### src/rtl/bfly_sdf8_ctrl.sv
// -----------------------------------------------------------------------------
// bfly_sdf8_ctrl
//
// Radix-2 single-path delay-feedback (SDF) butterfly controller for a
// 16-point stage with an external 8-deep feedback shift register.
//
// A frame is 16 consecutive valid samples x[0..15]:
//   - x[0..7]  (FILL)  are pushed into the feedback register. The differences
//              still pending from the previous frame come out of the register
//              and are emitted as difference samples.
//   - x[8..15] (BFLY)  are combined with x[k-8] from the register tap:
//              (a+b)>>>1 is emitted as a sum sample and (a-b)>>>1 is fed back.
//   - If no new frame follows immediately, FLUSH drains the 8 fed-back
//     differences while feeding zeros.
//
// Ports
//   clk, rst_n          clock, asynchronous active-low reset
//   in_valid            input sample strobe
//   in_r, in_i          signed complex input sample
//   sr_out_r, sr_out_i  tap of the external feedback shift register
//   sr_in_r, sr_in_i    combinational drive into the feedback shift register
//   out_r, out_i        registered signed complex result
//   out_valid           qualifies out_r/out_i
//   out_is_diff         1 = difference sample, 0 = sum sample
//   tw_idx              twiddle index for the downstream multiplier (0 on sums)
//   out_sof             first output derived from a frame (its first sum)
//   err                 sticky protocol-error flag, cleared only by reset
// -----------------------------------------------------------------------------
module bfly_sdf8_ctrl #(
    parameter int DATA_W = 15
) (
    input  logic              clk,
    input  logic              rst_n,
    input  logic              in_valid,
    input  logic [DATA_W-1:0] in_r,
    input  logic [DATA_W-1:0] in_i,
    input  logic [DATA_W-1:0] sr_out_r,
    input  logic [DATA_W-1:0] sr_out_i,
    output logic [DATA_W-1:0] sr_in_r,
    output logic [DATA_W-1:0] sr_in_i,
    output logic [DATA_W-1:0] out_r,
    output logic [DATA_W-1:0] out_i,
    output logic              out_valid,
    output logic              out_is_diff,
    output logic [2:0]        tw_idx,
    output logic              out_sof,
    output logic              err
);

    typedef enum logic [1:0] {
        IDLE  = 2'd0,
        FILL  = 2'd1,
        BFLY  = 2'd2,
        FLUSH = 2'd3
    } state_t;

    // Floor-rounded half sum / half difference. One guard bit holds the full
    // result, so the arithmetic shift brings it back into DATA_W bits exactly.
    function automatic logic signed [DATA_W-1:0] half_sum(
        input logic signed [DATA_W-1:0] a,
        input logic signed [DATA_W-1:0] b
    );
        logic signed [DATA_W:0] s;
        s = {a[DATA_W-1], a} + {b[DATA_W-1], b};
        s = s >>> 1;
        return s[DATA_W-1:0];
    endfunction

    function automatic logic signed [DATA_W-1:0] half_diff(
        input logic signed [DATA_W-1:0] a,
        input logic signed [DATA_W-1:0] b
    );
        logic signed [DATA_W:0] d;
        d = {a[DATA_W-1], a} - {b[DATA_W-1], b};
        d = d >>> 1;
        return d[DATA_W-1:0];
    endfunction

    state_t state;
    state_t state_nxt;
    state_t phase;

    logic [3:0] cnt;
    logic [3:0] cnt_nxt;
    logic [2:0] fcnt;
    logic [2:0] fcnt_nxt;
    logic       pending;
    logic       pending_nxt;
    logic       err_nxt;

    logic signed [DATA_W-1:0] in_r_s;
    logic signed [DATA_W-1:0] in_i_s;
    logic signed [DATA_W-1:0] tap_r_s;
    logic signed [DATA_W-1:0] tap_i_s;

    logic signed [DATA_W-1:0] sr_in_r_p0;
    logic signed [DATA_W-1:0] sr_in_i_p0;
    logic signed [DATA_W-1:0] out_r_p0;
    logic signed [DATA_W-1:0] out_i_p0;
    logic                     vld_p0;
    logic                     diff_p0;
    logic [2:0]               tw_p0;
    logic                     sof_p0;

    assign in_r_s  = in_r;
    assign in_i_s  = in_i;
    assign tap_r_s = sr_out_r;
    assign tap_i_s = sr_out_i;

    assign sr_in_r = sr_in_r_p0;
    assign sr_in_i = sr_in_i_p0;

    // Stage p0: decode the cycle, drive the feedback register, form the result
    always_comb begin
        state_nxt   = state;
        cnt_nxt     = cnt;
        fcnt_nxt    = fcnt;
        pending_nxt = pending;
        err_nxt     = err;
        sr_in_r_p0  = '0;
        sr_in_i_p0  = '0;
        out_r_p0    = '0;
        out_i_p0    = '0;
        vld_p0      = 1'b0;
        diff_p0     = 1'b0;
        tw_p0       = 3'd0;
        sof_p0      = 1'b0;

        // The registered state names the phase the *next* sample is expected
        // in. Two cycles are resolved by the current in_valid:
        //  - IDLE with a valid sample is already x[0] of a new frame.
        //  - BFLY with cnt wrapped to 0 is the frame boundary: a valid sample
        //    starts the next frame's FILL, otherwise this is FLUSH cycle 0.
        phase = state;
        if (state == IDLE && in_valid) begin
            phase = FILL;
        end
        if (state == BFLY && cnt == 4'd0) begin
            phase = in_valid ? FILL : FLUSH;
        end

        case (phase)
            IDLE: begin
                // feedback register sees zeros, nothing is emitted
            end

            FILL: begin
                if (in_valid) begin
                    sr_in_r_p0 = in_r_s;
                    sr_in_i_p0 = in_i_s;
                    out_r_p0   = tap_r_s;
                    out_i_p0   = tap_i_s;
                    vld_p0     = pending;
                    diff_p0    = 1'b1;
                    tw_p0      = cnt[2:0];
                    cnt_nxt    = cnt + 4'd1;
                    state_nxt  = (cnt == 4'd7) ? BFLY : FILL;
                end else begin
                    err_nxt     = 1'b1;
                    pending_nxt = 1'b0;
                    cnt_nxt     = 4'd0;
                    state_nxt   = IDLE;
                end
            end

            BFLY: begin
                if (in_valid) begin
                    out_r_p0   = half_sum(tap_r_s, in_r_s);
                    out_i_p0   = half_sum(tap_i_s, in_i_s);
                    sr_in_r_p0 = half_diff(tap_r_s, in_r_s);
                    sr_in_i_p0 = half_diff(tap_i_s, in_i_s);
                    vld_p0     = 1'b1;
                    sof_p0     = (cnt == 4'd8);
                    cnt_nxt    = cnt + 4'd1;
                    // cnt wraps to 0 and the state stays BFLY so the next
                    // cycle becomes the frame-boundary decision.
                    if (cnt == 4'd15) begin
                        pending_nxt = 1'b1;
                    end
                end else begin
                    err_nxt     = 1'b1;
                    pending_nxt = 1'b0;
                    cnt_nxt     = 4'd0;
                    state_nxt   = IDLE;
                end
            end

            FLUSH: begin
                // Samples arriving while draining are flagged and dropped.
                if (in_valid) begin
                    err_nxt = 1'b1;
                end
                out_r_p0 = tap_r_s;
                out_i_p0 = tap_i_s;
                vld_p0   = pending;
                diff_p0  = 1'b1;
                tw_p0    = fcnt;
                fcnt_nxt = fcnt + 3'd1;
                if (fcnt == 3'd7) begin
                    pending_nxt = 1'b0;
                    state_nxt   = IDLE;
                end else begin
                    state_nxt   = FLUSH;
                end
            end

            default: begin
                state_nxt = IDLE;
            end
        endcase
    end

    // Stage p1: registered control state and outputs
    always_ff @(posedge clk or negedge rst_n) begin
        if (!rst_n) begin
            state       <= IDLE;
            cnt         <= 4'd0;
            fcnt        <= 3'd0;
            pending     <= 1'b0;
            err         <= 1'b0;
            out_r       <= '0;
            out_i       <= '0;
            out_valid   <= 1'b0;
            out_is_diff <= 1'b0;
            tw_idx      <= 3'd0;
            out_sof     <= 1'b0;
        end else begin
            state       <= state_nxt;
            cnt         <= cnt_nxt;
            fcnt        <= fcnt_nxt;
            pending     <= pending_nxt;
            err         <= err_nxt;
            out_r       <= out_r_p0;
            out_i       <= out_i_p0;
            out_valid   <= vld_p0;
            out_is_diff <= diff_p0;
            tw_idx      <= tw_p0;
            out_sof     <= sof_p0;
        end
    end

endmodule

### config.mk
export PLATFORM = ihp-sg13g2
export DESIGN_NAME = bfly_sdf8_ctrl
export DESIGN_NICKNAME = d
export VERILOG_FILES = /design/src/rtl/bfly_sdf8_ctrl.sv
export SDC_FILE = /design/constraint.sdc
export NUM_CORES = 1
export LEC_CHECK = 0
export BUFFER_PORTS_ARGS = -buffer_cell sg13g2_buf_2
export CORE_UTILIZATION = 40
export CTS_BUF_LIST = sg13g2_buf_4
export DETAILED_ROUTE_END_ITERATION = 6
export GPL_TIMING_DRIVEN = 0
export PLACE_DENSITY_LB_ADDON = 0.08
export SLEW_MARGIN = 10
export SYNTH_ARGS = -nofsm -noshare
export SYNTH_HDL_FRONTEND = slang
export SYNTH_SLANG_ARGS = --single-unit
### constraint.sdc
create_clock -name clk -period 3.65 [get_ports clk]
set_input_delay 0.5475 -clock clk [delete_from_list [all_inputs] [get_ports clk]]
set_output_delay 0.5475 -clock clk [all_outputs]
set_load 0.02 [all_outputs]
### ihp-sg13g2_excerpts/config.mk
# Some lines of ihp-sg13g2/config.mk
# The design's config.mk overrides what is set with ?=.
export DONT_USE_CELLS += \
sg13g2_lgcp_1 \
sg13g2_sighold \
sg13g2_slgcp_1 \
sg13g2_dfrbp_2
export MIN_ROUTING_LAYER    ?= Metal2
export MAX_ROUTING_LAYER    ?= Metal5
### ihp-sg13g2_excerpts/tech.lef
# Some lines of ihp-sg13g2/lef/sg13g2_tech.lef
LAYER Metal2
  TYPE ROUTING ;
  DIRECTION VERTICAL ;
  PITCH 0.48 ;
  WIDTH 0.20 ;
END Metal2
LAYER Metal3
  TYPE ROUTING ;
  DIRECTION HORIZONTAL ;
  PITCH 0.42 ;
  WIDTH 0.20 ;
END Metal3
LAYER Metal4
  TYPE ROUTING ;
  DIRECTION VERTICAL ;
  PITCH 0.48 ;
  WIDTH 0.20 ;
END Metal4
LAYER Metal5
  TYPE ROUTING ;
  DIRECTION HORIZONTAL ;
  PITCH 0.42 ;
  WIDTH 0.20 ;
END Metal5
# Some lines of ihp-sg13g2/lef/sg13g2_stdcell.lef
SITE CoreSite
  CLASS CORE ;
  SIZE 0.48 BY 3.78 ;
END CoreSite
### ihp-sg13g2_excerpts/setRC.tcl
# Some lines of ihp-sg13g2/setRC.tcl
# Resistance in kohm and capacitance in pF, per um of wire. Final timing uses extracted values instead.
set_layer_rc -layer Metal2 -resistance 2.53519E-03 -capacitance 1.69121E-04
set_layer_rc -layer Metal3 -resistance 1.54329E-03 -capacitance 1.82832E-04
set_layer_rc -layer Metal4 -resistance 6.31424E-04 -capacitance 1.66454E-04
set_layer_rc -layer Metal5 -resistance 6.84051E-04 -capacitance 8.57431E-05
set_wire_rc -signal -resistance 2.07259E-03 -capacitance 1.73072E-04
set_wire_rc -clock -resistance 2.48603E-03 -capacitance 1.44812E-04
### ihp-sg13g2_excerpts/cells.lib
/* An excerpt, not the whole library; the values are those that the flow read. Cells: for some kinds
   of gate, the type with the most instances after synthesis of run 1. It also covers part of the
   worst setup path after synthesis of run 1. Some of that path's arcs have their delay table, with
   only the index points near the path's slews and loads. Of an arc's conditions, only those that
   set its delay on the path are kept. The other tables are samples, cut to their first index
   points. Everything else is left out. */
/* ihp-sg13g2/lib/sg13g2_stdcell_typ_1p20V_25C.lib */
library (sg13g2_stdcell_typ_1p20V_25C) {
  delay_model : table_lookup;
  capacitive_load_unit (1,pf);
  leakage_power_unit : "1pW";
  time_unit : "1ns";
  voltage_unit : "1V";
  nom_temperature : 25;
  nom_voltage : 1.2;
  operating_conditions (sg13g2_stdcell_typ_1p20V_25C) {
    process : 1;
    temperature : 25;
    voltage : 1.2;
  }
  power_lut_template (POWER_7x7ds1) {
    variable_1 : input_transition_time;
    variable_2 : total_output_net_capacitance;
  }
  lu_table_template (TIMING_DELAY_7x7ds1) {
    variable_1 : input_net_transition;
    variable_2 : total_output_net_capacitance;
  }
  cell (sg13g2_a22oi_1) {
    area : 10.8486;
    pin (Y) {
      direction : "output";
      function : "!((A1*A2)+(B1*B2))";
      timing () {
        related_pin : "A1";
        timing_sense : negative_unate;
        timing_type : combinational;
        when : "(A2 * B1)";
        cell_fall (TIMING_DELAY_7x7ds1) {
          index_1 ("0.0966, 0.174");
          index_2 ("0.001, 0.0234");
          values ( \
            "0.0760862, 0.181709", \
            "0.0964667, 0.219119" \
          );
        }
      }
    }
    pin (A1) {
      direction : "input";
      capacitance : 0.00310361;
    }
    pin (A2) {
      direction : "input";
      capacitance : 0.00309569;
    }
    pin (B1) {
      direction : "input";
      capacitance : 0.00303787;
    }
    pin (B2) {
      direction : "input";
      capacitance : 0.00301539;
    }
  }
  cell (sg13g2_nand2_1) {
    area : 7.2576;
    cell_leakage_power : 81.2456;
    pin (Y) {
      direction : "output";
      function : "!(A*B)";
      internal_power () {
        related_pin : "B";
        rise_power (POWER_7x7ds1) {
          index_1 ("0.0186, 0.0966");
          index_2 ("0.001, 0.0234, 0.039");
          values ( \
            "0.00191815, 0.00206323, 0.00203896", \
            "0.00176814, 0.00192937, 0.00193448" \
          );
        }
      }
    }
    pin (A) {
      direction : "input";
      capacitance : 0.00288593;
    }
    pin (B) {
      direction : "input";
      capacitance : 0.00297812;
    }
  }
  cell (sg13g2_nand2b_1) {
    area : 9.072;
    pin (Y) {
      direction : "output";
      function : "!(!A_N*B)";
      timing () {
        related_pin : "A_N";
        timing_sense : positive_unate;
        timing_type : combinational;
        cell_fall (TIMING_DELAY_7x7ds1) {
          index_1 ("0.0186, 0.0966");
          index_2 ("0.001, 0.0234");
          values ( \
            "0.0626503, 0.158686", \
            "0.0948581, 0.191487" \
          );
        }
      }
    }
    pin (A_N) {
      direction : "input";
      capacitance : 0.00224218;
    }
    pin (B) {
      direction : "input";
      capacitance : 0.00302537;
    }
  }
  cell (sg13g2_nor2_1) {
    area : 7.2576;
    cell_leakage_power : 82.9235;
    pin (Y) {
      direction : "output";
      function : "!(A+B)";
    }
    pin (A) {
      direction : "input";
      capacitance : 0.00304068;
    }
    pin (B) {
      direction : "input";
      capacitance : 0.00291906;
    }
  }
  cell (sg13g2_nor3_1) {
    area : 9.072;
    pin (Y) {
      direction : "output";
      function : "!(A+B+C)";
      timing () {
        related_pin : "A";
        timing_sense : negative_unate;
        timing_type : combinational;
        cell_rise (TIMING_DELAY_7x7ds1) {
          index_1 ("0.0186, 0.0966");
          index_2 ("0.001, 0.0234");
          values ( \
            "0.0767666, 0.275602", \
            "0.10234, 0.302984" \
          );
        }
      }
    }
    pin (A) {
      direction : "input";
      capacitance : 0.00301098;
    }
    pin (B) {
      direction : "input";
      capacitance : 0.00302226;
    }
    pin (C) {
      direction : "input";
      capacitance : 0.00289876;
    }
  }
  cell (sg13g2_o21ai_1) {
    area : 9.072;
    cell_leakage_power : 126.64;
    pin (Y) {
      direction : "output";
      function : "!((A1+A2)*B1)";
      timing () {
        related_pin : "B1";
        timing_sense : negative_unate;
        timing_type : combinational;
        when : "(!A1 * A2)";
        cell_rise (TIMING_DELAY_7x7ds1) {
          index_1 ("0.0186, 0.0966, 0.174, 0.3294");
          index_2 ("0.001, 0.0234");
          values ( \
            "0.0262113, 0.103863", \
            "0.049992, 0.147256", \
            "0.0625123, 0.18345", \
            "0.0802571, 0.241576" \
          );
        }
      }
      internal_power () {
        related_pin : "B1";
        rise_power (POWER_7x7ds1) {
          index_1 ("0.0186, 0.0966, 0.174");
          index_2 ("0.001, 0.0234");
          values ( \
            "0.00172614, 0.00224959", \
            "0.00156982, 0.00200902", \
            "0.00172095, 0.00186158" \
          );
        }
      }
    }
    pin (A1) {
      direction : "input";
      capacitance : 0.00337155;
    }
    pin (A2) {
      direction : "input";
      capacitance : 0.0033406;
    }
    pin (B1) {
      direction : "input";
      capacitance : 0.00320963;
    }
  }
  cell (sg13g2_xor2_1) {
    area : 14.5152;
    pin (X) {
      direction : "output";
      function : "(A^B)";
      timing () {
        related_pin : "A";
        timing_sense : positive_unate;
        timing_type : combinational;
        when : "!B";
        cell_fall (TIMING_DELAY_7x7ds1) {
          index_1 ("0.0186, 0.0966");
          index_2 ("0.001, 0.0234");
          values ( \
            "0.0876569, 0.14919", \
            "0.116582, 0.179129" \
          );
        }
      }
    }
    pin (A) {
      direction : "input";
      capacitance : 0.00574527;
    }
    pin (B) {
      direction : "input";
      capacitance : 0.00513561;
    }
  }
}
* Word level (Yosys, flattened, before mapping) *
Index checks and enable logic that the tools add are counted.

word-level totals
  register bits after elaboration = 47
  output and inout port bits = 67
  logic and storage cells = 76
  input port bits = 63

cells by class
  muxes and demuxes = 36
  equality and inequality tests = 13
  reductions and logical operators = 10
  add/sub/neg operators = 6

operator list
  cell                                                                   count
  15-bit two-way mux                                                     8
  15-bit case mux with 3 select lines                                    2
  15-bit case mux with 2 select lines                                    2
  15-bit by 15-bit adder with 16-bit output                              2
  15-bit by 15-bit subtractor with 16-bit output                         2
  2-bit two-way mux                                                      7
  1-bit two-way mux                                                      9
  4-bit equality test, second input constant                             2
  2-bit != test, second input constant                                   4
  2-bit equality test, second input constant                             3
  1-bit case mux with 3 select lines                                     2
  2-bit case mux with 3 select lines                                     1
  3-bit case mux with 2 select lines                                     1
  3-bit AND reduction                                                    2
  4-bit by 1-bit adder with 4-bit output, second input constant          1
  4-bit by 3-bit equality test with 1-bit output, second input constant  1
  4-bit logical NOT                                                      1
  4-bit two-way mux                                                      1
  1-bit case mux with 2 select lines                                     2
  3-bit by 1-bit adder with 3-bit output, second input constant          1
  3-bit equality test, second input constant                             1
  3-bit two-way mux                                                      1
  3-bit != test, second input constant                                   1
  3-bit nonzero test                                                     1
  other kinds (6)                                                        7

* Depth between registers and ports, before layout *
Gate-level depths: netlist of run 1.

  depth after elaboration = 8
  mapped depth = 14
  mapped depth without buffers = 12

* Worst setup path before layout of run 1 *
OpenSTA, ideal clock, no wires.

  kind = input to output
  start = input port sr_out_i[0]
  end = output port sr_in_i[12]
  slack = 1.024 ns
  required time = 3.102 ns
  data arrival time = 2.078 ns
  stages on the path = 12
  buffers on the path = 0
  cells stage by stage = nand2b_1 -> a21o_1 -> a221oi_1 -> o21ai_1 -> o21ai_1 -> a22oi_1 -> nor3_1 -> a22oi_1 -> a21oi_2 -> o21ai_1 -> xor2_1 -> o21ai_1

on the way
  word-level cells in the longest chain between the ends = 3

RTL lines
  item                                            RTL line  RTL
  from (decl)                                     38        input logic [DATA_W-1:0] sr_out_i,
  15-bit by 15-bit subtractor with 16-bit output  74        d = {a[DATA_W-1], a} - {b[DATA_W-1], b};
  15-bit two-way mux                              167       if (in_valid) begin
  15-bit case mux with 2 select lines             142       case (phase)
  to (decl)                                       40        output logic [DATA_W-1:0] sr_in_i,

Every way passes these cells.

* Worst setup path in the final report of run 1 *
  start = input port sr_out_i[0]
  end = output port sr_in_i[13]

The elaborated chain is that of the path after synthesis.

* The excerpt's cells in the synthesized netlist of run 1 *
instances and area
  cell                           count  total area (um^2)
  o21ai_1                        120    1088.6
  nand2_1                        112    812.9
  nor2_1                         58     420.9
  nand2b_1                       33     299.4
  xor2_1                         21     304.8
  a22oi_1                        18     195.3
  nor3_1                         17     154.2
  types not in the excerpt (25)  334    5327.1
  all cells                      713    8603.2

* Slew, load and delay along the worst setup path after synthesis of run 1 *
OpenSTA, ideal clock, no wires.

launch
  kind = input to output
  arrival at the input port = 0.5475 ns

arc by arc
  cell      pins      edge in and out  slew at the input (ns)  fanout  load capacitance (pF)  arc delay (ns)
  nand2b_1  A_N -> Y  fall -> fall     0.0000                  2       0.0083                 0.0863
  a21o_1    A1 -> X   fall -> fall     0.0618                  3       0.0112                 0.1378
  a221oi_1  B1 -> Y   fall -> rise     0.0514                  1       0.0035                 0.1294
  o21ai_1   A2 -> Y   rise -> fall     0.1153                  4       0.0145                 0.1320
  o21ai_1   B1 -> Y   fall -> rise     0.1031                  4       0.0121                 0.1001
  a22oi_1   A1 -> Y   rise -> fall     0.1552                  1       0.0030                 0.1024
  nor3_1    A -> Y    fall -> rise     0.0681                  3       0.0094                 0.1682
  a22oi_1   B1 -> Y   rise -> fall     0.1576                  2       0.0088                 0.1181
  a21oi_2   A1 -> Y   fall -> rise     0.0906                  5       0.0187                 0.1205
  o21ai_1   A1 -> Y   rise -> fall     0.1047                  2       0.0086                 0.1106
  xor2_1    A -> X    fall -> fall     0.0769                  1       0.0032                 0.1153
  o21ai_1   A2 -> Y   fall -> rise     0.0578                  1       0.0200                 0.2098

at the end point
  data arrival time = 2.0782 ns
  required time = 3.1025 ns
  slack = 1.0243 ns

==> run summary, run 1 <==
The final period utilization is 85.9%, and the count of input and output buffers is 94. Global routing used 9.05% of the available tracks. The die is 182 um tall.

The final routed DRC violation total was 0; the violation count after the first detailed-route iteration was 371. After technology mapping, the gate count stands at 713. In this run switching power makes up 33.7% of total power. The run gives 0 as the total setup buffers inserted after CTS. Across the VDD grid, the largest voltage drop is 2840 uV. The detail route stage leaves a number of antenna-violating nets equal to 0. The logs give 0 for the number of antenna violations at the first check in global routing and 0 for the number of max-slew violations in the final report.

The clock latency at the later pin of the worst-skew pair was 240 ps; the final layout net count was 919. After layout, the worst setup slack is 516 ps. The worst hold path stage count was 2.

The repair_antennas step left the layout with diodes totalling 0. Clock network power share: 11.3%. The required time of the critical path came out at 3100 ps.

The run gives 0.00127 W as the design internal power. On the final layout, the worst clock skew is 7.03 ps. The fraction of layout instances using a drive strength above 1 works out to 14.4%. For hold timing, the worst endpoint is pending$_DFFE_PN0P_. The number of warnings reported in the yosys synthesis log was 1; the shortest clock period the worst path allows after layout was 3130 ps. The most frequent cell after synthesis was o21ai_1. The compound-cell area share of the yosys netlist was 24.3%; the first-pass GRT wire length was 34700 um. Of all cell types, the one taking the most synthesized area is dfrbpq_1. The multiplexer area fraction after synthesis was 0%.

Setup repair after global routing left no endpoint under its margin. Once the clock tree was built, the resizer swapped 0 gates to a different size. The count of max-cap constraint violations came out at 0. The congestion estimate from routability-driven global placement came to 0.533. The final hold violation count was 0; the count of cells along the worst register-to-register path was 14. In this run the power density over the cells is 193 mW/mm2. Endpoint of the lowest-slack register-to-register path: out_i[12]$_DFF_PN0_. The H-tree was split into 3 levels.

The number of buffers created by CTS was 9. Final wirelength: 22400 um. The critical path class was in2out.

Detailed-placement wirelength estimate: 18500 um. Ranked by instance count, the synthesized netlist is headed by o21ai_1, nand2_1, nor2_1. The run gives 85.1% as the tightest slew margin relative to the limit. The summed negative setup slack over all endpoints came out at 0 ps.

Number of max-fanout violations in the final report: 0. Sequential share of power: 47.3%. The synthesized netlist contains 32 unique library cells.

After routing the design area is 0.00987 mm2. For this run, the leading register cell type out of synthesis is dfrbpq_1. The final route contains 5200 vias. The mean post-synth cell area works out to 12.1 um2. At the pin with the least slew margin, the transition time is 373 ps.

The class of the tightest hold or removal check is reg2reg. Of the total synthesized cell area, the portion taken by XOR and XNOR cells is 12.3%. TritonCTS built the clock tree.

For the number of global-route vias before repair, the log shows 5170. The largest net degree at the start of global routing came out at 9. The run finished with clean final reports.

For the maximum clock insertion buffer count, the log shows 2. By area, the combinational part of the netlist is dominated by simple AND/OR/NAND/NOR gates. In this run the critical register-to-register path is launched from cnt[1]$_DFFE_PN0P_.

By area the synthesized netlist is led by dfrbpq_1, o21ai_1, nand2_1, xnor2_1, nor2_1. STA classifies the critical path endpoint as an output pin. The initial core utilization came out at 40.9%. The floorplan die area is 0.0330 mm2. For this floorplan the total number of well-tap instances is 0. OpenSTA, run right after detailed placement, puts the worst setup slack at 516 ps. After clock tree synthesis, the clock-pin slew on the worst setup and hold paths is 50 ps.

For the cell area after synthesis, the log shows 0.00860 mm2. For the setup violation total in the final timing report, the log shows 0. Buffer cell driving the clock tree root: buf_4. The post-synthesis sequential area ratio is 26.8%.

The analysis attributes to cell leakage a power of 726 nW. Peak clock frequency supported by timing: 319 MHz. Flip-flop and latch count after synthesis: 47. The number of vias per cell is 6.08.

The design draws 0.00191 W. After detailed routing, the average wire length per cell comes to 26.2 um. The logs give 0 for the number of buffers added to fix hold violations after cts and 0.0210 mm2 for the standard cell core area.

The top-level port count came out at 130. The area share of the leading cell type in the synthesized netlist was 26.8%. Of the total power, combinational logic draws 41.4%. The total placed instance area is 0.00973 mm2, and the clock sink total is 47.

The run gives 0 as the total grt overflow. For this design the total switching power over the nets is 0.000642 W. For the worst setup path, the data arrival time is 2590 ps. The worst hold path begins at pending$_DFFE_PN0P_.

The synthesized netlist devotes 27.7% of its cell area to simple gates. The run gives 38 as the cell row count. Counting every net in the synthesized netlist gives 776. Growth of design area from synthesis to finish: 14.7%. The nature of the critical path startpoint is an input pin. The worst register-to-register path has a setup slack of 1230 ps.

The die is 182 um wide. The first detailed-routing pass took 4 iterations. Along the worst path, the maximum fanout reaches 5.
-- state kept, by name, summed over array words and instances (netlist names) --
signal and flops:
fcnt 3, out_i 15, cnt 4, state 2, pending 1, out_r 15
tw_idx 3, out_valid 1, err 1, out_is_diff 1, out_sof 1
-- kinds of logic after synthesis --
kind of cell,count (synthesis)
XOR/XNOR,73
flip-flops,47
AND/OR/NAND/NOR,290
buffers and inverters,93
AO/OA/AOI/OAI,210
-- worst max path at each step --
stage                           start          end  slack (ps)  cells after the start
after floorplan           sr_out_i[0]  sr_in_i[12]        1020                     12
after global placement    sr_out_i[0]  sr_in_i[13]         580                     14
after detailed placement  sr_out_i[0]  sr_in_i[13]         520                     14
after CTS                 sr_out_i[0]  sr_in_i[13]         510                     14
after global routing      sr_out_i[0]  sr_in_i[13]         320                     14
final                     sr_out_i[0]  sr_in_i[13]         520                     14
-- metrics by stage --
| stage | std cells | utilization, % | hold WS [ps] |
|---|---|---|---|
| floorplan | 713 | - | 270 |
| global placement | 807 | 45.0 | 282 |
| detailed placement | 845 | 46.3 | 287 |
| CTS | 855 | 46.9 | 302 |
| global route | 855 | 46.9 | 315 |
| finish | 855 | 46.9 | 303 |
-- layout make-up --
type                            count  area (um2)
Fill cell                        1389       11200
Multi-Input combinational cell    573        5530
Sequential cell                    47        2300
Timing Repair Buffer              132        1130
Buffer                             62         602
Inverter                           31         169
Clock buffer                        9         131
Clock inverter                      1        5.44
-- placed cells by master, fill, tap and decap left out, types with 21 or more instances in the layout --
| cell | synthesis | final |
|---|---|---|
| nand2_1 | 112 | 112 |
| dfrbpq_1 | 47 | 47 |
| buf_2 | 0 | 94 |
| nor2b_1 | 24 | 24 |
| nor2_1 | 58 | 58 |
| buf_1 | 49 | 87 |
| inv_1 | 31 | 32 |
| xnor2_1 | 52 | 52 |
| o21ai_1 | 120 | 120 |
| a21oi_1 | 39 | 39 |
| nand2b_1 | 33 | 33 |
| xor2_1 | 21 | 21 |
-- power groups by stage --
stage | clock network (W) | registers [W] | logic, W
3_3_place_gp | 0 | 0.000912 | 0.000757
6_report | 0.000216 | 0.000903 | 0.000790
2_1_floorplan | 0 | 0.000956 | 0.000463
5_1_grt | 0.000247 | 0.000912 | 0.000876
3_5_place_dp | 0 | 0.000913 | 0.000797
4_1_cts | 0.000228 | 0.000905 | 0.000799
-- critical path, cell delays in order --
cell	delay (ps)
buf_2	80
nand2b_1	110
a21o_1	160
a221oi_1	190
o21ai_1	190
o21ai_1	150
a22oi_1	130
nor3_1	220
a22oi_1	140
a21oi_2	150
o21ai_1	130
a221oi_1	170
nand2b_1	100
buf_2	110
-- per-layer routing --
layer | track usage (%) | wire (um)
Metal5 | 0 | 7
Metal4 | 0.0951 | 1010
Metal3 | 14.0 | 9830
Metal2 | 23.1 | 11600
No activity file was read; power rests on OpenSTA's default activity.
==> run 2, diff against run 1 <==
Settings changed: CELL_PAD_IN_SITES_DETAIL_PLACEMENT set to 0, CELL_PAD_IN_SITES_GLOBAL_PLACEMENT set to 1.
==> run 2 against run 1 <==
Hold slack better by 3.5 ps. Die area stayed put. Power is 0.12% lower. Core utilization stayed put. Sequential power hardly changed. Fmax hardly changed. Sequential share of layout area stayed put. Cell count stayed put. Clock skew is 4.1 ps higher. Combinational power hardly changed. Routed wire length is 0.39% lower. Critical path type unchanged. Largest power group unchanged.
==> run summary, run 2 (synthesis gave the netlist of run 1 again) <==
For the final routed DRC violation total, the log shows 0 (unchanged). The run gives 0 (unchanged) as the total grt overflow. The shortest clock period the worst path allows after layout was 3140 ps (+1.39 ps); the tightest slew margin relative to the limit was 84.8% (-0.28 points).

The switching fraction of total power is 33.7% (+0.094 points). Data arrival time at the worst-slack endpoint: 2590 ps (about the same). The run gives 0 (unchanged) as the number of antenna violations at the first check in global routing. The run gives 0 (unchanged) as the number of tapcells. The most frequent standard cell in the layout excluding fill and tap cells is o21ai_1. TritonCTS built the clock tree. Final period utilization: 85.9% (about the same).

Setup repair after global routing left no endpoint under its margin. The detailed-placement wirelength estimate is 18300 um (-1.1%). The first-pass GRT wire length was 34700 um (about the same); the maximum clock insertion buffer count was 2 (unchanged).

The class of the tightest hold or removal check is reg2reg. For the final wirelength, the log shows 22300 um (-0.39%). The worst setup path is launched from an input pin. The logs give 0.00126 W (-0.26%) for the design internal power and 0 (unchanged) for the count of antenna diodes in the layout. The logs give 240 ps (about the same) for the clock latency at the later pin of the worst-skew pair and 919 (unchanged) for the final layout net count.

The run gives 0 (unchanged) as the final hold violation count. The number of vias per cell is 6.02 (-1.1%), and the maximum cell stage delay along the critical path is 260 ps (+40 ps). The sequential share of power is 47.3% (about the same), and the total iterations of the first detailed-routing run is 4 (unchanged).

The logs give 0 (unchanged) for the count of max-cap constraint violations and 2330 uV (-18%) for the worst voltage drop across the vdd grid. The die extent in x is 182 um (unchanged), and the top-level port count is 130 (unchanged). The largest net degree at the start of global routing is 9 (unchanged). The cell sitting at the root of the clock tree is a buf_4. The worst setup path is captured at an output pin. The tools report the number of buffers added to fix hold violations after cts as 0 (unchanged). The remaining antenna violation count is 0 (unchanged), and the number of gates resized after CTS is 0 (unchanged). For this design, the slowest cell found on the critical path is a221oi_1. For the total power, the log shows 0.00191 W (-0.12%).

For the final standard cell utilization of the core, the log shows 46.9% (unchanged). The growth of design area from synthesis to finish was 14.7% (unchanged); the vertical die dimension was 182 um (unchanged). The wire length per cell after detailed routing was 26.1 um (-0.39%); the maximum level of the CTS H-tree was 3 (unchanged). The total setup buffers inserted after CTS was 0 (unchanged). For the total placed instance area, the log shows 0.00973 mm2 (unchanged). The global-route usage over all layers came out at 9.02% (-0.030 points). The run gives 0.0210 mm2 (unchanged) as the standard cell core area.

The number of max-slew violations in the final report was 0 (unchanged); the total vias in the final route was 5144 (-1.1%). In the final layout, the registers with the most flip-flops are out_i: 15 flops, out_r: 15 flops, cnt: 4 flops. The critical-path maximum fanout is 5 (unchanged).

The tools report the number of buffers created by CTS as 9 (unchanged). The floorplan die area was 0.0330 mm2 (unchanged). The logs give 47 (unchanged) for the clock sink total and 319 MHz (about the same) for the peak clock frequency supported by timing. The logs give 40.9% (unchanged) for the initial core utilization and 0.520 (-2.4%) for the global placer's final weighted congestion. The tools report the power dissipated by switching net loads as 0.000643 W (+0.16%). The combinational power share is 41.3% (about the same), and the register clock-pin slew on the reported worst setup and hold paths is 50 ps (about the same). For the violation count after the first detailed-route iteration, the log shows 238 (-36%). The logs give 11.4% (about the same) for the clock network power share and 5285 (+2.2%) for the number of global-route vias before repair. The count of input and output buffers is 94 (unchanged), and the number of max-fanout violations in the final report is 0 (unchanged).

The run gives 722 nW (-0.44%) as the leakage power summed over all cells. The cell area power density came out at 193 mW/mm2 (-0.12%). Leaving out fill and tap cells, the most frequent cells in the layout are o21ai_1, nand2_1, buf_2, buf_1, nor2_1.

The final setup skew came out at 11.2 ps (+4.13 ps). The summed negative setup slack over all endpoints is 0 ps (unchanged). The worst-margin pin slew was 380 ps (+7.01 ps); the required time of the critical path was 3100 ps (about the same).

The tools report the final instance area as 0.00987 mm2 (unchanged). The fraction of layout instances using a drive strength above 1 was 14.4% (unchanged). The setup violation total in the final timing report was 0 (unchanged); the cell row count was 38 (unchanged). The run finished with clean final reports. The critical path goes through buf_2 > nand2b_2 > a21oi_1 > o21ai_1 > a221oi_1 > a221oi_1 > nor4_2 > o21ai_1 > a221oi_1 > nor2_2 > o21ai_1 > nand3_1 > nand4_1 > buf_2. The worst setup path is of the in2out kind.
## run 2: cell counts in the layout (fill, tap and decap cells not counted)
No cell type changed its count.
## run 2: final timing paths
| path | cells after the start | endpoint | slack [ps] | startpoint |
|---|---|---|---|---|
| worst max-delay path | 14 | sr_in_r[13] | 510 | sr_out_r[0] |
| worst max register to register | 14 | out_r[5]$_DFF_PN0_ | 1290 | cnt[1]$_DFFE_PN0P_ |
| min in group asynchronous | 3 | out_r[12]$_DFF_PN0_ | 900 | rst_n |
| worst min-delay path | 2 | pending$_DFFE_PN0P_ | 310 | pending$_DFFE_PN0P_ |
| max in group asynchronous | 4 | out_sof$_DFF_PN0_ | 2410 | rst_n |
| worst min register to register | 2 | pending$_DFFE_PN0P_ | 310 | pending$_DFFE_PN0P_ |
## run 2: per-stage QoR
stage	setup WS [ps]	hold slack, ps	std cells
6_report	515	307	855
2_1_floorplan	1020	270	713
5_1_grt	298	329	855
3_5_place_dp	516	294	845
3_3_place_gp	571	287	807
4_1_cts	511	309	855
## run 2: layout make-up
type                    count  area, um2
clock inverters             1       5.44
fillers                  1409      11200
clock buffers               9        131
multi-input cells         573       5530
flip-flops and latches     47       2300
inverters                  31        169
repair buffers            132       1130
plain buffers              62        602
## run 2: power groups by stage
stage	Sequential (W)	Combinational, W	Clock, W
finish	0.000903	0.000787	0.000217
global route	0.000910	0.000877	0.000243
CTS	0.000904	0.000797	0.000226
detailed placement	0.000913	0.000793	0
global placement	0.000913	0.000760	0
floorplan	0.000956	0.000463	0
## run 2: critical path: cells and delay by family
family,cells,cell delay [ps]
compound gates,7,1180
simple gates,5,670
buf+inv,2,190
## run 2: routing by layer
metal	vias up	share of wire (%)	wire [um]	track usage [%]
Metal1	2710	-	-	-
Metal2	2326	53	11800	22.4
Metal3	108	45	10000	14.6
Metal4	0	2.2	493	0
Metal5	-	0	0	0
==> run 3, diff against run 2 <==
Settings changed: ABC_AREA set to 1.
==> run 3 against run 2 <==
Cell count down 6.1%. Final area is 10% lower. Largest cell class unchanged. Clock skew shrank 4.1 ps.
==> run summary, run 3 <==
The run finished with clean final reports. The worst-margin pin slew works out to 294 ps (-86.0 ps). For the leakage power summed over all cells, the log shows 595 nW (-18%). The total placed instance area is 0.00872 mm2 (-10%), and the final hold violation count is 0 (unchanged).

The multiplexer area fraction after synthesis is 0% (unchanged). The number of antenna violations at the first check in global routing is 0 (unchanged). STA classifies the critical path startpoint as an input pin. The wire length per cell after detailed routing was 22.1 um (-15%).

The total iterations of the first detailed-routing run was 4 (unchanged); the initial core utilization was 41.4% (+0.45 points). Final instance area: 0.00885 mm2 (-10%). TritonCTS built the clock tree. The worst register-to-register path begins at cnt[0]$_DFFE_PN0P_. The sequential share of power is 51.6% (+4.3 points). The count of max-cap constraint violations is 0 (unchanged), and the switching fraction of total power is 32.3% (-1.5 points). The final wirelength is 17800 um (-20%), and the peak clock frequency supported by timing is 338 MHz (+6.1%). The cell area power density was 200 mW/mm2 (+3.4%); the distinct cell type count of the synthesized netlist was 23 (-28%).

The post-synthesis cell count is 645 (-9.5%), and the final period utilization is 81.0% (-4.9 points). The final layout net count is 867 (-5.7%), and the cell area after synthesis is 0.00741 mm2 (-14%). The run gives 0 (unchanged) as the number of buffers added to fix hold violations after cts. The worst setup path is of the in2out kind. The floorplan die area is 0.0293 mm2 (-11%). The worst setup slack after placement came out at 699 ps (+183 ps). The most used flip-flop cell after synthesis is dfrbpq_1.

In this run the most critical hold path is launched from fcnt[2]$_DFFE_PN0P_. The flip-flop and latch count after synthesis works out to 47 (unchanged). The compound-cell area share of the yosys netlist is 12.9% (-11 points). The design internal power is 0.00120 W (-5.1%), and the number of gates resized after CTS is 0 (unchanged).

The leading area contributor after synthesis is dfrbpq_1. For the synthesized net count, the log shows 708 (-8.8%). The most frequent standard cell in the layout excluding fill and tap cells was buf_2. The tools report the total grt overflow as 0 (unchanged). The area share of the leading cell type in the synthesized netlist works out to 31.1% (+4.3 points).

The maximum level of the CTS H-tree was 3 (unchanged). The number of tapcells is 0 (unchanged). The number of vias per cell was 5.33 (-11%); the number of buffers created by CTS was 9 (unchanged).

The growth of design area from synthesis to finish was 19.5%. The vertical die dimension is 171 um (-5.8%). The number of max-slew violations in the final report was 0 (unchanged); the number of max-fanout violations in the final report was 0 (unchanged). The largest registers in the layout are out_i: 15 flops, out_r: 15 flops, cnt: 4 flops.

The clock network power share was 12.2% (+0.8 points); the number of warnings reported in the yosys synthesis log was 1 (unchanged). Number of placed cells counting well taps: 793 (-6.2%). The root buffer cell chosen for the clock tree is buf_4. Violation count after the first detailed-route iteration: 193 (-19%).

The maximum clock insertion buffer count was 2 (unchanged). The logs give 47 (unchanged) for the clock sink total and 27500 um (-21%) for the first-pass GRT wire length. In the layout the commonest cells are buf_2, nand2_1, inv_1, nand2_2, nand3_1. Number of global-route vias before repair: 4327 (-18%). The summed negative setup slack over all endpoints came out at 0 ps (unchanged). The xor/xnor share of the synthesized area is 2.94% (-9.4 points), and the count of input and output buffers is 129 (+37%).

The count of antenna diodes in the layout came out at 0 (unchanged). The run gives 35 (-7.9%) as the cell row count. The detailed-placement wirelength estimate came out at 14900 um (-19%).

The die extent in x was 171 um (-5.8%); the standard cell core area was 0.0179 mm2 (-15%). Counting instances in the post-synthesis netlist gives the leading cell types as nand2_1, inv_1, nand2_2. The run gives 0 (unchanged) as the remaining antenna violation count. In the post-synthesis netlist, the biggest area contributors are dfrbpq_1, nand2_2, nand2_1, nand3_1, o21ai_1. For the global placer's final weighted congestion, the log shows 0.541 (+4.1%). For the worst voltage drop across the vdd grid, the log shows 4690 uV (+100%). In this design, the largest share of critical-path delay is due to simple AND/OR/NAND/NOR gates. For the setup violation total in the final timing report, the log shows 0 (unchanged). The run gives 4277 (-17%) as the total vias in the final route. The number of buffer and inverter instances along the worst setup path was 2 (unchanged). Area fraction in and, or, nand and nor cells after synthesis: 43.0% (+15 points). The worst setup path is captured at an output pin.

Post-layout worst setup margin: 695 ps (+180 ps). The tools report the total setup buffers inserted after CTS as 0 (unchanged). The critical-path maximum fanout was 4 (-1); the largest net degree at the start of global routing was 9 (unchanged). The run gives 130 (unchanged) as the top-level port count. Setup repair after global routing left no endpoint under its margin.

The tools report the tightest slew margin relative to the limit as 88.3% (+3.4 points). The register clock-pin slew on the reported worst setup and hold paths was 50 ps (about the same); the final routed DRC violation total was 0 (unchanged). The launch point of the worst path was sr_out_i[1]. The tools report the clock latency at the later pin of the worst-skew pair as 240 ps (about the same). By instance count, the cell type seen most on the critical path is nand2_2. The most frequent cell after synthesis was nand2_1.

In this run the worst hold path is classified as reg2reg. The mean post-synth cell area came out at 11.5 um2 (-4.8%). The fraction of layout instances using a drive strength above 1 works out to 31.8% (+17 points). The global-route usage over all layers was 8.26% (-0.76 points); the final setup skew was 7.05 ps (-4.10 ps). The combinational power share is 36.2% (-5.1 points). After synthesis, the largest family of logic cells by area is simple AND/OR/NAND/NOR gates. The power dissipated by switching net loads is 0.000571 W (-11%), and the total power is 0.00177 W (-7.2%). The maximum cell stage delay along the critical path was 120 ps (-140 ps). The largest individual stage delay along the critical path comes from the cell xnor2_1. For the post-synthesis sequential area ratio, the log shows 31.1% (+4.3 points).

The shortest clock period the worst path allows after layout came out at 2960 ps (-180 ps). The run gives 3100 ps (about the same) as the required time of the critical path. The run gives 2410 ps (-180 ps) as the data arrival time at the worst-slack endpoint. Filler-free cell count of the finished design: 803 (-6.1%).
==> run 3: changes by cell type in the layout (fill, tap and decap cells not counted), sizes merged, moves of 33 or more <==
cell   delta
buf      -33
inv      +79
nand2    +99
nand3    +60
o21ai    -48
xnor2    -43
==> run 3: cells by family after synthesis <==
kind of cell	Yosys count
buffers and inverters	123
AND/OR/NAND/NOR	359
flip-flops	47
XOR/XNOR	15
AO/OA/AOI/OAI	101
==> run 3: cell type report <==
cell class | instances | area [um2]
clock inverters | 1 | 5.44
inverters | 110 | 621
plain buffers | 13 | 127
multi-input cells | 475 | 4360
repair buffers | 148 | 1310
clock buffers | 9 | 131
fillers | 1184 | 9060
flip-flops and latches | 47 | 2300
==> run 3: routing by layer <==
layer | up-vias | track usage, % | wire length, um
Metal1 | 2375 | - | -
Metal2 | 1829 | 20.3 | 9540
Metal3 | 71 | 13.4 | 7800
Metal4 | 2 | 0 | 429
Metal5 | - | 0 | 5
==> run 3: worst reg2reg max path, stage by stage (launching register included) <==
cell,delay [ps]
dfrbpq_1,220
nor2_1,70
nand2_1,70
inv_1,40
nand3_1,130
nor2_1,150
nor2b_1,90
inv_1,180
nor2_1,80
buf_1,220
inv_8,70
buf_1,110
buf_1,230
nand2_1,90
o21ai_1,60
==> run 3: path summary, 6_finish.rpt <==
kind	end	slack (ps)	cells after the start
max	sr_in_i[13]	690	33
min	fcnt[2]$_DFFE_PN0P_	310	1
max reg2reg	out_i[2]$_DFF_PN0_	1690	14
min reg2reg	fcnt[2]$_DFFE_PN0P_	310	1
max in group asynchronous	cnt[2]$_DFFE_PN0P_	2300	5
min in group asynchronous	out_r[2]$_DFF_PN0_	660	2
==> run 3: power by group through the flow <==
stage	Clock, W	Combinational (W)	Sequential [W]
CTS	0.000225	0.000652	0.000913
floorplan	0	0.000341	0.000966
global placement	0	0.000628	0.000924
finish	0.000216	0.000640	0.000912
global route	0.000245	0.000713	0.000922
detailed placement	0	0.000651	0.000923
==> run 3: per-stage QoR <==
| step | hold slack, ps | utilization (%) |
|---|---|---|
| floorplan | 270 | - |
| global placement | 285 | 47.9 |
| detailed placement | 296 | 48.7 |
| CTS | 315 | 49.4 |
| global route | 327 | 49.4 |
| finish | 309 | 49.4 |
